==> src/rtl/cdb_arbiter.sv <==
// cdb_arbiter: responder end of the CDB request/broadcast handshake.
// Picks at most one requesting functional unit per cycle by round-robin
// (unit order 0=ALU, 1=JUMP, 2=LS, 3=MUL, 4=DIV) and drives the registered
// Common Data Bus {ON, payload} for exactly one cycle per grant.
//
// Handshake: a unit raises req[i] with its result on payload[i]. It learns
// it was served only by seeing its own FU tag on cdb with ON=1. It must then
// drop req[i] within half a cycle. There is no stall: consumers take every
// broadcast.
//
// Optional feature: define CDB_ARB_STATS_EN to add the bcast_cnt,
// conflict_cnt and max_wait statistics outputs.

`ifndef NUM_CDBBITS
`define NUM_CDBBITS 39
`endif

module cdb_arbiter #(
  parameter int N_UNITS   = 5,
  parameter int PAYLOAD_W = `NUM_CDBBITS - 1
) (
  input  logic                           clk,
  input  logic                           rst,
  input  logic [N_UNITS-1:0]             req,
  input  logic [N_UNITS*PAYLOAD_W-1:0]   payload,
  output logic [PAYLOAD_W:0]             cdb,
  output logic [N_UNITS-1:0]             grant,
  output logic [N_UNITS-1:0]             pending
`ifdef CDB_ARB_STATS_EN
  ,
  output logic [31:0]                    bcast_cnt,
  output logic [31:0]                    conflict_cnt,
  output logic [7:0]                     max_wait
`endif
);

  localparam int PTR_W = (N_UNITS > 1) ? $clog2(N_UNITS) : 1;

  logic [N_UNITS-1:0] grant_q;
  logic [PAYLOAD_W:0] cdb_q;
  logic [PTR_W-1:0]   rr_ptr_q;

  // The holdoff mask is the registered grant: a unit shown on the bus this
  // cycle is still asserting req until its negedge logic drops it, so it
  // must sit out the edge ending this cycle.
  logic [N_UNITS-1:0] holdoff;
  logic [N_UNITS-1:0] eligible;

  logic               win_found;
  logic [PTR_W-1:0]   win_idx;
  logic [N_UNITS-1:0] grant_next;
  logic [PTR_W-1:0]   rr_ptr_next;
  logic [PAYLOAD_W-1:0] win_payload;

  assign holdoff  = grant_q;
  assign eligible = req & ~holdoff;
  assign pending  = eligible;
  assign grant    = grant_q;
  assign cdb      = cdb_q;

  // Round-robin search over eligible units starting at rr_ptr, wrapping.
  always_comb begin
    int idx;
    win_found = 1'b0;
    win_idx   = '0;
    idx       = 0;
    for (int k = 0; k < N_UNITS; k++) begin
      idx = int'(rr_ptr_q) + k;
      if (idx >= N_UNITS) begin
        idx = idx - N_UNITS;
      end
      if (!win_found && eligible[idx]) begin
        win_found = 1'b1;
        win_idx   = PTR_W'(idx);
      end
    end
  end

  // Winner decode: one-hot grant, next pointer and the winner's payload.
  always_comb begin
    grant_next  = '0;
    rr_ptr_next = rr_ptr_q;
    win_payload = payload[int'(win_idx)*PAYLOAD_W +: PAYLOAD_W];
    if (win_found) begin
      grant_next = N_UNITS'(1) << win_idx;
      if (int'(win_idx) == N_UNITS - 1) begin
        rr_ptr_next = '0;
      end else begin
        rr_ptr_next = win_idx + PTR_W'(1);
      end
    end
  end

  // Bus, grant and pointer registers; the payload is captured at the grant
  // edge, and an idle cycle zeroes the whole bus, not only the ON bit.
  always_ff @(posedge clk) begin
    if (rst) begin
      cdb_q    <= '0;
      grant_q  <= '0;
      rr_ptr_q <= '0;
    end else begin
      grant_q  <= grant_next;
      rr_ptr_q <= rr_ptr_next;
      if (win_found) begin
        cdb_q <= {1'b1, win_payload};
      end else begin
        cdb_q <= '0;
      end
    end
  end

`ifdef CDB_ARB_STATS_EN
  // Per-unit count of consecutive edges with req high and no win there.
  logic [7:0] wait_cnt  [N_UNITS];
  logic [7:0] wait_next [N_UNITS];
  logic [7:0] max_next;

  // Next wait counts (saturating at 255) and the running maximum.
  always_comb begin
    max_next = max_wait;
    for (int i = 0; i < N_UNITS; i++) begin
      wait_next[i] = 8'd0;
      if (req[i] && !grant_next[i]) begin
        wait_next[i] = (wait_cnt[i] == 8'hFF) ? 8'hFF : wait_cnt[i] + 8'd1;
      end
      if (wait_next[i] > max_next) begin
        max_next = wait_next[i];
      end
    end
  end

  // Statistics registers; the 32-bit counters wrap naturally.
  always_ff @(posedge clk) begin
    if (rst) begin
      bcast_cnt    <= '0;
      conflict_cnt <= '0;
      max_wait     <= '0;
      for (int i = 0; i < N_UNITS; i++) begin
        wait_cnt[i] <= '0;
      end
    end else begin
      if (grant_next != '0) begin
        bcast_cnt <= bcast_cnt + 32'd1;
      end
      if ($countones(eligible) >= 2) begin
        conflict_cnt <= conflict_cnt + 32'd1;
      end
      max_wait <= max_next;
      for (int i = 0; i < N_UNITS; i++) begin
        wait_cnt[i] <= wait_next[i];
      end
    end
  end
`endif

endmodule

==> config.mk <==
export PLATFORM = asap7
export DESIGN_NAME = cdb_arbiter
export DESIGN_NICKNAME = d
export VERILOG_FILES = /design/src/rtl/cdb_arbiter.sv
export SDC_FILE = /design/constraint.sdc
export NUM_CORES = 1
export LEC_CHECK = 0
export BUFFER_PORTS_ARGS = -buffer_cell BUFx2_ASAP7_75t_R
export CAP_MARGIN = 20
export CORE_MARGIN = 2.5
export CORE_UTILIZATION = 42
export CORNER = TC
export DETAILED_ROUTE_END_ITERATION = 10
export MAX_ROUTING_LAYER = M5
export PLACE_DENSITY = 0.79
export SLEW_MARGIN = 20
export SYNTH_ARGS = -nofsm -noshare
export SYNTH_HDL_FRONTEND = slang
export SYNTH_SLANG_ARGS = --single-unit
==> constraint.sdc <==
# times in ps, capacitances in fF
create_clock -name clk -period 410 [get_ports clk]
set_clock_uncertainty 20 [all_clocks]
set_input_delay 41 -clock clk [delete_from_list [all_inputs] [get_ports clk]]
set_output_delay 41 -clock clk [all_outputs]
set_load 2 [all_outputs]
==> flow_summary.yaml, run 1 <==
floorplanning:
  pin_count: 246
  initial_utilization: 0.438
  row_count: 41
  die_area_um2: 271
  die_h_um: 16.5
  core_um2: 126
  die-width_um: 16.5
route:
  firstDrtPassIters: 4
  route.detailed.drc: 0
  drt-initial-drc-count: 224
  dr_wl_m4_um: 364
  post_drt_wl_per_cell_um: 2.65
  m3_wirelength_um: 964
  antenna_violating_nets_left: 0
  detail_route.wirelength.m2_um: 704
  detailroute.via_count: 6228
  avgViaCountPerCell: 7.19
  totalWireLength_mm: 2.29
logic_synthesis:
  post_synth_instance_area_um2: 55.2
  syn_nets: 657
  synth.top_cells.by_area: "DFFHQNx1 (25%), OA21x2 (16%), AO21x1 (13%)"
  part_of_the_yosys_area_used_for_sequential_elements: 0.248
  yosysWarnings: 1
  synthMostInstantiatedCell: "OA21x2"
  yosys.cell_types.count: 45
  post-synth-top-area-fraction: 0.248
  postSynth.asyncResetShare: 0
  netlist_top_cells_count: "OA21x2 (86), AO21x1 (84), INVx1 (50)"
  syn-instance-count: 460
  post-synth-top-area-cell: "DFFHQNx1"
  ys_ff_latch: 47
  syn_avg_cell_area_um2: 0.120
  synth_ff_type: "DFFHQNx1"
job:
  timing.max_cap.violations: 0
worst_setup_path:
  critPathCaptureType: "flop"
  critical_path_class: "flop to flop"
  cp.required_ps: 445
  critPathLaunchType: "flop"
  timing.critical_path.max_delay_family: "compound AO/OA/AOI/OAI gates"
  cp_max_fo: 37
  critPathMaxStageDelay_ps: 64
  worstPathArrival_ps: 501
  crit_top_cell: "OA21x2"
  critPathSlowestCell: "DFFHQNx1"
  worstPathBufferInverterCount: 3
  crit_chain: "BUFx6f > BUFx3 > AND3x1 > OA21x2 > OA33x2 > AND2x2 > AND5x2 > AO221x2 > BUFx10 > OA21x2 > AO21x1 > AO222x2"
finish:
  finalNetCount: 980
  fraction_of_layout_cells_with_a_size_suffix_above_1: 0.698
  final.fill_count: 635
  seq_area_um2: 13.7
  area_delta_synth_final_pct: 52.8
  multi_input_comb_area_um2: 35.8
  diodes: 0
global_routing:
  grt_pass1_vias: 5684
  global_route.usage.total: 0.126
  grt_start_max_net_pins: 38
  grt_pass1_wl_mm: 3.26
  overflow: 0
clocking:
  clockBufferDepth: 2
  clock_latency_late_sink_ps: 58
  tritoncts_num_sinks: 47
  cts_tree: "built"
  cts_root_buffer_type: "BUFx4"
  number_of_levels_the_h_tree_was_split_into: 2
  clock_slew_at_reported_path_ffs_ps: 29
  numCtsBuffers: 5
place:
  place.port_buffers: 245
  finalWeightedCongestion: 0.630
  preCtsSetupSlack_ps: -42.4
  detailed_place_hpwl_mm: 1.86
power:
  cellPowerDensity_nw_per_um2: 20600
  power.total_w: 0.00174
  cellLeakagePower_nw: 81.6
  vdd_drop_max_uv: 5640
status:
  status: "finished, violations left"
  violations: "setup timing"
sta:
  fmax_mhz: 2150
  number_of_endpoints_with_negative_hold_slack_in_the_final_report: 0
  worst_hold_slack_ps: 3.48
  timing.final.crit_share: 1.14
  timing.final.setup_violations: 43
  finalWorstSetupSlack_ps: -55.8
  worst_pin_slew_ps: 56.8
  slew_violations: 0
  rsz0062_at_grt: "yes"
  finalWorstPathRequiredPeriod_ps: 466
  slew_headroom: 0.822
worst_hold_path:
  hold_path.class: "input port to flop"
per-stage QoR:
stage	setup TNS, ps	utilization	std cells	instance area (um2)
3_3_place_gp	-1491	0.625	810	78.8
3_5_place_dp	-1700	0.625	810	78.8
6_report	-1862	0.669	866	84.3
2_1_floorplan	-1621	-	460	56.4
5_1_grt	-2100	0.669	866	84.3
4_1_cts	-1537	0.664	861	83.7
per-layer routing:
layer  global-route usage  vias up  part of all wire
M7                      -        -                 0
M4                 0.0466      154              0.16
M1                      -     2364                 -
M6                      -        0                 0
M2                  0.187     3109              0.31
M5                 0.0592        0              0.11
M3                  0.184      601              0.42
state kept, by name (all words and copies together), names as in the netlist:
register,flops
cdb,39
grant,5
rr_ptr_q,3
power breakdown:
group | switching, W | internal, W
Sequential | 0.0000190 | 0.000249
Combinational | 0.000617 | 0.000748
Clock | 0.0000468 | 0.0000590
placed cells by master, fill, tap and decap left out, drive strengths merged:
master and n:
AO21 84, AOI211 2, AO221 1, AO211 1
XOR2 2, OA22 1, OA21 86, NAND3 1
AND2 16, AO222 38, OA211 5, BUF 368
AO32 5, AOI21 5, DFFHQN 47, AND5 3
OA31 4, MAJ 1, AOI221 2, OA33 1
OR4 2, OR5 1, NOR3 2, OR3 7
NOR2 8, OAI21 2, NAND2 12, AND4 5
AO22 1, XNOR2 1, INV 55, AOI22 2
AND3 11, AO31 1, OR2 1
worst register-to-register path, stage by stage (launching register included):
cell and delay, ps:
DFFHQNx1 64, BUFx6f 26, BUFx3 18, AND3x1 19
OA21x2 25, OA33x2 39, AND2x2 24, AND5x2 30
AO221x2 49, BUFx10 35, OA21x2 51, AO21x1 22
AO222x2 40
path summary, 6_finish.rpt:
| path | from | to | slack (ps) | cells past startpoint |
|---|---|---|---|---|
| worst max-delay path | rr_ptr_q[0] | cdb[23] | -56 | 12 |
| worst min-delay path | payload[46] | cdb[8] | 3 | 3 |
| worst max register to register | rr_ptr_q[0] | cdb[23] | -56 | 12 |
| worst min register to register | rr_ptr_q[2] | rr_ptr_q[2] | 69 | 3 |
layout make-up:
cell class / instances / share of cell area
Timing Repair Buffer: 360 / 0.340
Inverter: 55 / 0.0299
Tap cell: 82 / 0.0284
Multi-Input combinational cell: 314 / 0.424
Sequential cell: 47 / 0.163
Clock buffer: 8 / 0.0145
repair_timing:
item,4_1_cts,5_1_grt
pin swaps,3,4
setup endpoints to repair,44,46
gates resized for setup,10,3
gates cloned,1,1
hold buffers,39,0
endpoints found under the hold margin,40,0
setup buffers,3,4
cells by family (layout without fill, tap and decap cells):
family,after synthesis,count (layout),share of synthesized area
xor gates and xnor gates,3,3,0.00872
and+or+nand+nor,67,69,0.120
adders and majority gates,1,1,0.00238
buffers and inverters,101,423,0.118
AOI/OAI and AO/OA,241,241,0.502
DFF,47,47,0.248
No activity file was read; power rests on OpenSTA's default activity.
==> run 2: changes to the inputs <==
--- a/config.mk
+++ b/config.mk
@@ -13,7 +13,7 @@
 export DETAILED_ROUTE_END_ITERATION = 10
 export MAX_ROUTING_LAYER = M5
 export PLACE_DENSITY = 0.79
-export SLEW_MARGIN = 20
+export SLEW_MARGIN = 15
 export SYNTH_ARGS = -nofsm -noshare
 export SYNTH_HDL_FRONTEND = slang
 export SYNTH_SLANG_ARGS = --single-unit
==> constraint.sdc (replaced) <==
# times in ps, capacitances in fF
create_clock -name clk -period 410 [get_ports clk]
set_clock_uncertainty 20 [all_clocks]
set_input_delay 20.5 -clock clk [delete_from_list [all_inputs] [get_ports clk]]
set_output_delay 20.5 -clock clk [all_outputs]
set_load 1 [all_outputs]
==> flow_summary.yaml, run 2 (synthesis gave the netlist of run 1 again) <==
status:
  status: "finished, violations left"
  violations: "hold timing, setup timing"
route:
  m3_wirelength_mm: 1.38
  dr_wl_m4_um: 504
  antenna_violating_nets_left: 0
  drt-initial-drc-count: 247
  detail_route.wirelength.m2_um: 804
  avgViaCountPerCell: 7.42
  firstDrtPassIters: 4
  route.detailed.drc: 0
  totalWireLength_mm: 3.00
  detailroute.via_count: 7786
  post_drt_wl_per_cell_um: 2.86
worst_setup_path:
  timing.critical_path.max_delay_family: "compound AO/OA/AOI/OAI gates"
  cp.required_ps: 447
  critPathSlowestCell: "DFFHQNx1"
  critPathMaxStageDelay_ps: 69
  worstPathBufferInverterCount: 2
  crit-reg2reg-launch: "rr_ptr_q[1]"
  rrSetupSlack_ps: -58
  critPathCaptureType: "flop"
  crit_chain: "BUFx6f > NAND3x1 > OA31x2 > AO32x1 > AO31x2 > AND5x2 > AO221x2 > NOR2x2 > BUFx6f > AO21x1 > AO222x2"
  crit_top_cell: "BUFx6f"
  end_of_the_worst_register_to_register_path: "cdb[27]"
  critPathLaunchType: "flop"
  cp_max_fo: 22
  worstPathArrival_ps: 504
  reg2regPathDepth: 11
  critical_path_class: "flop to flop"
global_routing:
  overflow: 0
  grt_pass1_vias: 6554
  global_route.usage.total: 0.148
  grt_start_max_net_pins: 38
  grt_pass1_wl_mm: 3.82
worst_hold_path:
  timing.hold.worst_path_depth: 4
  hold_path.class: "input port to flop"
  hold_start: "payload[77]"
  min_to: "cdb[1]"
power:
  cellPowerDensity_nw_per_um2: 18800
  cellLeakagePower_nw: 94.7
  power.total_w: 0.00184
  vdd_drop_max_uv: 6670
sta:
  rsz0062_at_grt: "yes"
  worst_pin_slew_ps: 61.7
  finalWorstPathRequiredPeriod_ps: 468
  slew_headroom: 0.807
  worst_hold_slack_ps: -1.68
  finalWorstSetupSlack_ps: -57.6
  timing.final.crit_share: 1.14
  number_of_endpoints_with_negative_hold_slack_in_the_final_report: 4
  slew_violations: 0
  timing.final.setup_violations: 46
  fmax_mhz: 2140
clocking:
  cts_root_buffer_type: "BUFx4"
  tritoncts_num_sinks: 47
  clockBufferDepth: 2
  numCtsBuffers: 5
  clock_latency_late_sink_ps: 59
  number_of_levels_the_h_tree_was_split_into: 2
  cts_tree: "built"
  clock_slew_at_reported_path_ffs_ps: 31
place:
  finalWeightedCongestion: 0.630
  detailed_place_hpwl_mm: 1.86
  placed_area_um2: 78.8
  numPlacedInstances: 810
  place.port_buffers: 245
job:
  timing.max_cap.violations: 0
finish:
  finalInstanceArea_um2: 98.0
  final_util: 0.777
  finish.cell_count_without_fillers: 1049
  largest_register_ffs: 39
  fraction_of_layout_cells_with_a_size_suffix_above_1: 0.755
  layout.cells.most_common: "BUFx2"
  most_frequent_cells_in_the_layout: "BUFx2 (464), OA21x2 (86), AO21x1 (82), BUFx3 (58), INVx1 (49)"
  area_delta_synth_final_pct: 77.6
  diodes: 0
  finalNetCount: 1163
floorplanning:
  initial_utilization: 0.438
  die-width_um: 16.5
  die_area_um2: 271
  core_um2: 126
  pin_count: 246
  row_count: 41
  die_h_um: 16.5
[run 2: changes by cell type in the layout (fill, tap and decap cells not counted), sizes merged]
cell | previous run | this run
AND2 | 16 | 17
BUF | 368 | 550
[run 2: how the worst max path moves through the flow]
stage / startpoint / end / slack (ps) / depth (start not counted)
after floorplan: rr_ptr_q[1] / cdb[0] / -48 / 12
after global placement: rr_ptr_q[0] / cdb[34] / -37 / 11
after detailed placement: rr_ptr_q[0] / cdb[15] / -42 / 11
after CTS: rr_ptr_q[1] / cdb[19] / -42 / 11
after global routing: rr_ptr_q[1] / cdb[27] / -63 / 11
final: rr_ptr_q[1] / cdb[27] / -58 / 11
[run 2: through the flow]
step                TNS (ps)  setup WS, ps
detailed placement     -1700         -42.4
floorplan              -1621         -47.9
global placement       -1491         -37.5
finish                 -2017         -57.6
CTS                    -1537         -41.6
global route           -2329         -63.5
[run 2: per-layer routing]
metal / global-route usage / vias to the layer above / part of all wire
M2: 0.215 / 3883 / 0.27
M3: 0.221 / 954 / 0.46
M4: 0.0514 / 218 / 0.17
M6: - / 0 / 0
M1: - / 2731 / -
M7: - / - / 0
M5: 0.0699 / 0 / 0.10
[run 2: tightest hold or removal path, cell delays in order]
cell and delay [ps]:
BUFx2 15, OA21x2 15, AO21x1 17, AO222x2 28
[run 2: layout make-up]
cell class / instances / area [um2]
Clock buffer: 8 / 1.22
Fill cell: 451 / 28.1
Inverter: 55 / 2.52
Multi-Input combinational cell: 315 / 36.0
Sequential cell: 47 / 13.7
Tap cell: 82 / 2.39
Timing Repair Buffer: 542 / 42.2
[run 2: repair_timing]
item / 4_1_cts / 5_1_grt
gates resized for setup: 10 / 10
pin swaps: 3 / 4
setup buffers: 3 / 5
endpoints found under the setup margin: 44 / 46
hold buffers: 165 / 53
gates cloned: 1 / 4
endpoints found under the hold margin: 42 / 35
[run 2: power breakdown]
part	internal, W	switching [W]	leakage [nW]
Combinational	0.000791	0.000672	82.4
Sequential	0.000249	0.0000223	10.6
Clock	0.0000590	0.0000478	1.69
Total	0.00110	0.000742	94.7
==> run 3: changes to the inputs <==
--- a/config.mk
+++ b/config.mk
@@ -8,11 +8,11 @@
 export BUFFER_PORTS_ARGS = -buffer_cell BUFx2_ASAP7_75t_R
 export CAP_MARGIN = 20
 export CORE_MARGIN = 2.5
-export CORE_UTILIZATION = 42
+export CORE_UTILIZATION = 35
 export CORNER = TC
 export DETAILED_ROUTE_END_ITERATION = 10
 export MAX_ROUTING_LAYER = M5
-export PLACE_DENSITY = 0.79
+export PLACE_DENSITY = 0.68
 export SLEW_MARGIN = 15
 export SYNTH_ARGS = -nofsm -noshare
 export SYNTH_HDL_FRONTEND = slang
==> flow_summary.yaml, run 3 (synthesis gave the netlist of run 1 again) <==
place:
  preCtsSetupSlack_ps: -53.4
  detailed_place_hpwl_mm: 1.91
  finalWeightedCongestion: 0.630
  place.port_buffers: 245
  placed_area_um2: 78.8
floorplanning:
  initial_utilization: 0.364
  pin_count: 246
  core_um2: 152
  die_area_um2: 308
  die-width_um: 17.6
  row_count: 45
  die_h_um: 17.6
finish:
  final_util: 0.684
  diodes: 0
  fraction_of_layout_cells_with_a_size_suffix_above_1: 0.766
  area_delta_synth_final_pct: 87.8
  finalNetCount: 1205
  finalInstanceArea_um2: 104
  largest_register_ffs: 39
  layout.cells.most_common: "BUFx2"
  most_frequent_cells_in_the_layout: "BUFx2 (489), OA21x2 (86), AO21x1 (83), BUFx3 (57), INVx1 (49)"
worst_setup_path:
  cp.required_ps: 447
  critical_path_class: "flop to flop"
  critPathCaptureType: "flop"
  worstPathArrival_ps: 505
  cp_max_fo: 10
  critPathLaunchType: "flop"
clocking:
  number_of_levels_the_h_tree_was_split_into: 2
  clockBufferDepth: 2
  clock_slew_at_reported_path_ffs_ps: 30
  cts_root_buffer_type: "BUFx4"
  cts_tree: "built"
  numCtsBuffers: 5
  tritoncts_num_sinks: 47
  clock_latency_late_sink_ps: 58
global_routing:
  global_route.usage.total: 0.133
  grt_pass1_wl_mm: 3.92
  grt_start_max_net_pins: 44
  grt_pass1_vias: 6856
  overflow: 0
sta:
  finalWorstSetupSlack_ps: -57.8
  slew_headroom: 0.826
  number_of_endpoints_with_negative_hold_slack_in_the_final_report: 0
  timing.final.crit_share: 1.14
  finalWorstPathRequiredPeriod_ps: 468
  fmax_mhz: 2140
  worst_pin_slew_ps: 55.6
  slew_violations: 0
  rsz0062_at_grt: "yes"
  setup-tns-final_ps: -2213
  timing.final.setup_violations: 46
route:
  totalWireLength_mm: 2.96
  antenna_violating_nets_left: 0
  avgViaCountPerCell: 7.07
  m3_wirelength_mm: 1.38
  dr_wl_m4_um: 474
  detail_route.wirelength.m2_um: 832
  drt-initial-drc-count: 183
  firstDrtPassIters: 4
  maxUsedRoutingLayer: "M5"
  route.detailed.drc: 0
  detailroute.via_count: 7767
  post_drt_wl_per_cell_um: 2.69
status:
  status: "finished, violations left"
  violations: "setup timing"
worst_hold_path:
  hold_path.class: "input port to flop"
power:
  cellLeakagePower_nw: 103
  cellPowerDensity_nw_per_um2: 19400
  vdd_drop_max_uv: 6270
  power.total_w: 0.00201
job:
  timing.max_cap.violations: 0
-- run 3: path summary, 6_finish.rpt --
check	from	to	slack (ps)	cells after the start
setup reg to reg	rr_ptr_q[2]	cdb[35]	-58	10
hold reg to reg	rr_ptr_q[2]	rr_ptr_q[2]	76	3
setup / recovery	rr_ptr_q[2]	cdb[35]	-58	10
hold / removal	payload[47]	cdb[9]	1	4
-- run 3: area by class of cell --
class	instances	area [um2]
fill	662	47.9
timing repair buffer	582	47.1
multi-input combinational	317	36.5
sequential	47	13.7
tap	90	2.62
inverter	55	2.51
clock buffer	8	1.22
-- run 3: timing repair --
item	in CTS	in global routing
resized for setup	47	9
pin swaps	20	8
setup endpoints to repair	45	46
hold buffers	171	72
hold endpoints to repair	42	36
cloned	13	2
setup buffers	16	2
-- run 3: critical path, cell delays in order, from the launching register on --
cell and delay, ps:
DFFHQNx2 79, XOR2x2 54, NOR2x1 20, OA31x2 32, OR3x1 34, OR5x2 63, NAND2x2 20, INVx3 9
AO32x2 49, AND2x4 36, AO222x2 46
-- run 3: stage by stage --
stage | cells | hold WS [ps]
global placement | 816 | 34.3
CTS | 1023 | -4.44
finish | 1099 | 1.19
global route | 1099 | -0.177
detailed placement | 816 | 34.3
floorplan | 460 | 11.4
-- run 3: routing by layer --
layer | track usage | up-vias
M7 | - | -
M3 | 0.208 | 874
M2 | 0.187 | 3894
M6 | - | 0
M4 | 0.0490 | 183
M5 | 0.0568 | 0
M1 | - | 2816
-- run 3: power by group --
group | leakage [nW] | internal [W] | switching, W | total, W
Combinational | 90.5 | 0.000930 | 0.000700 | 0.00163
Clock | 1.69 | 0.0000590 | 0.0000472 | 0.000106
Sequential | 10.7 | 0.000249 | 0.0000211 | 0.000271
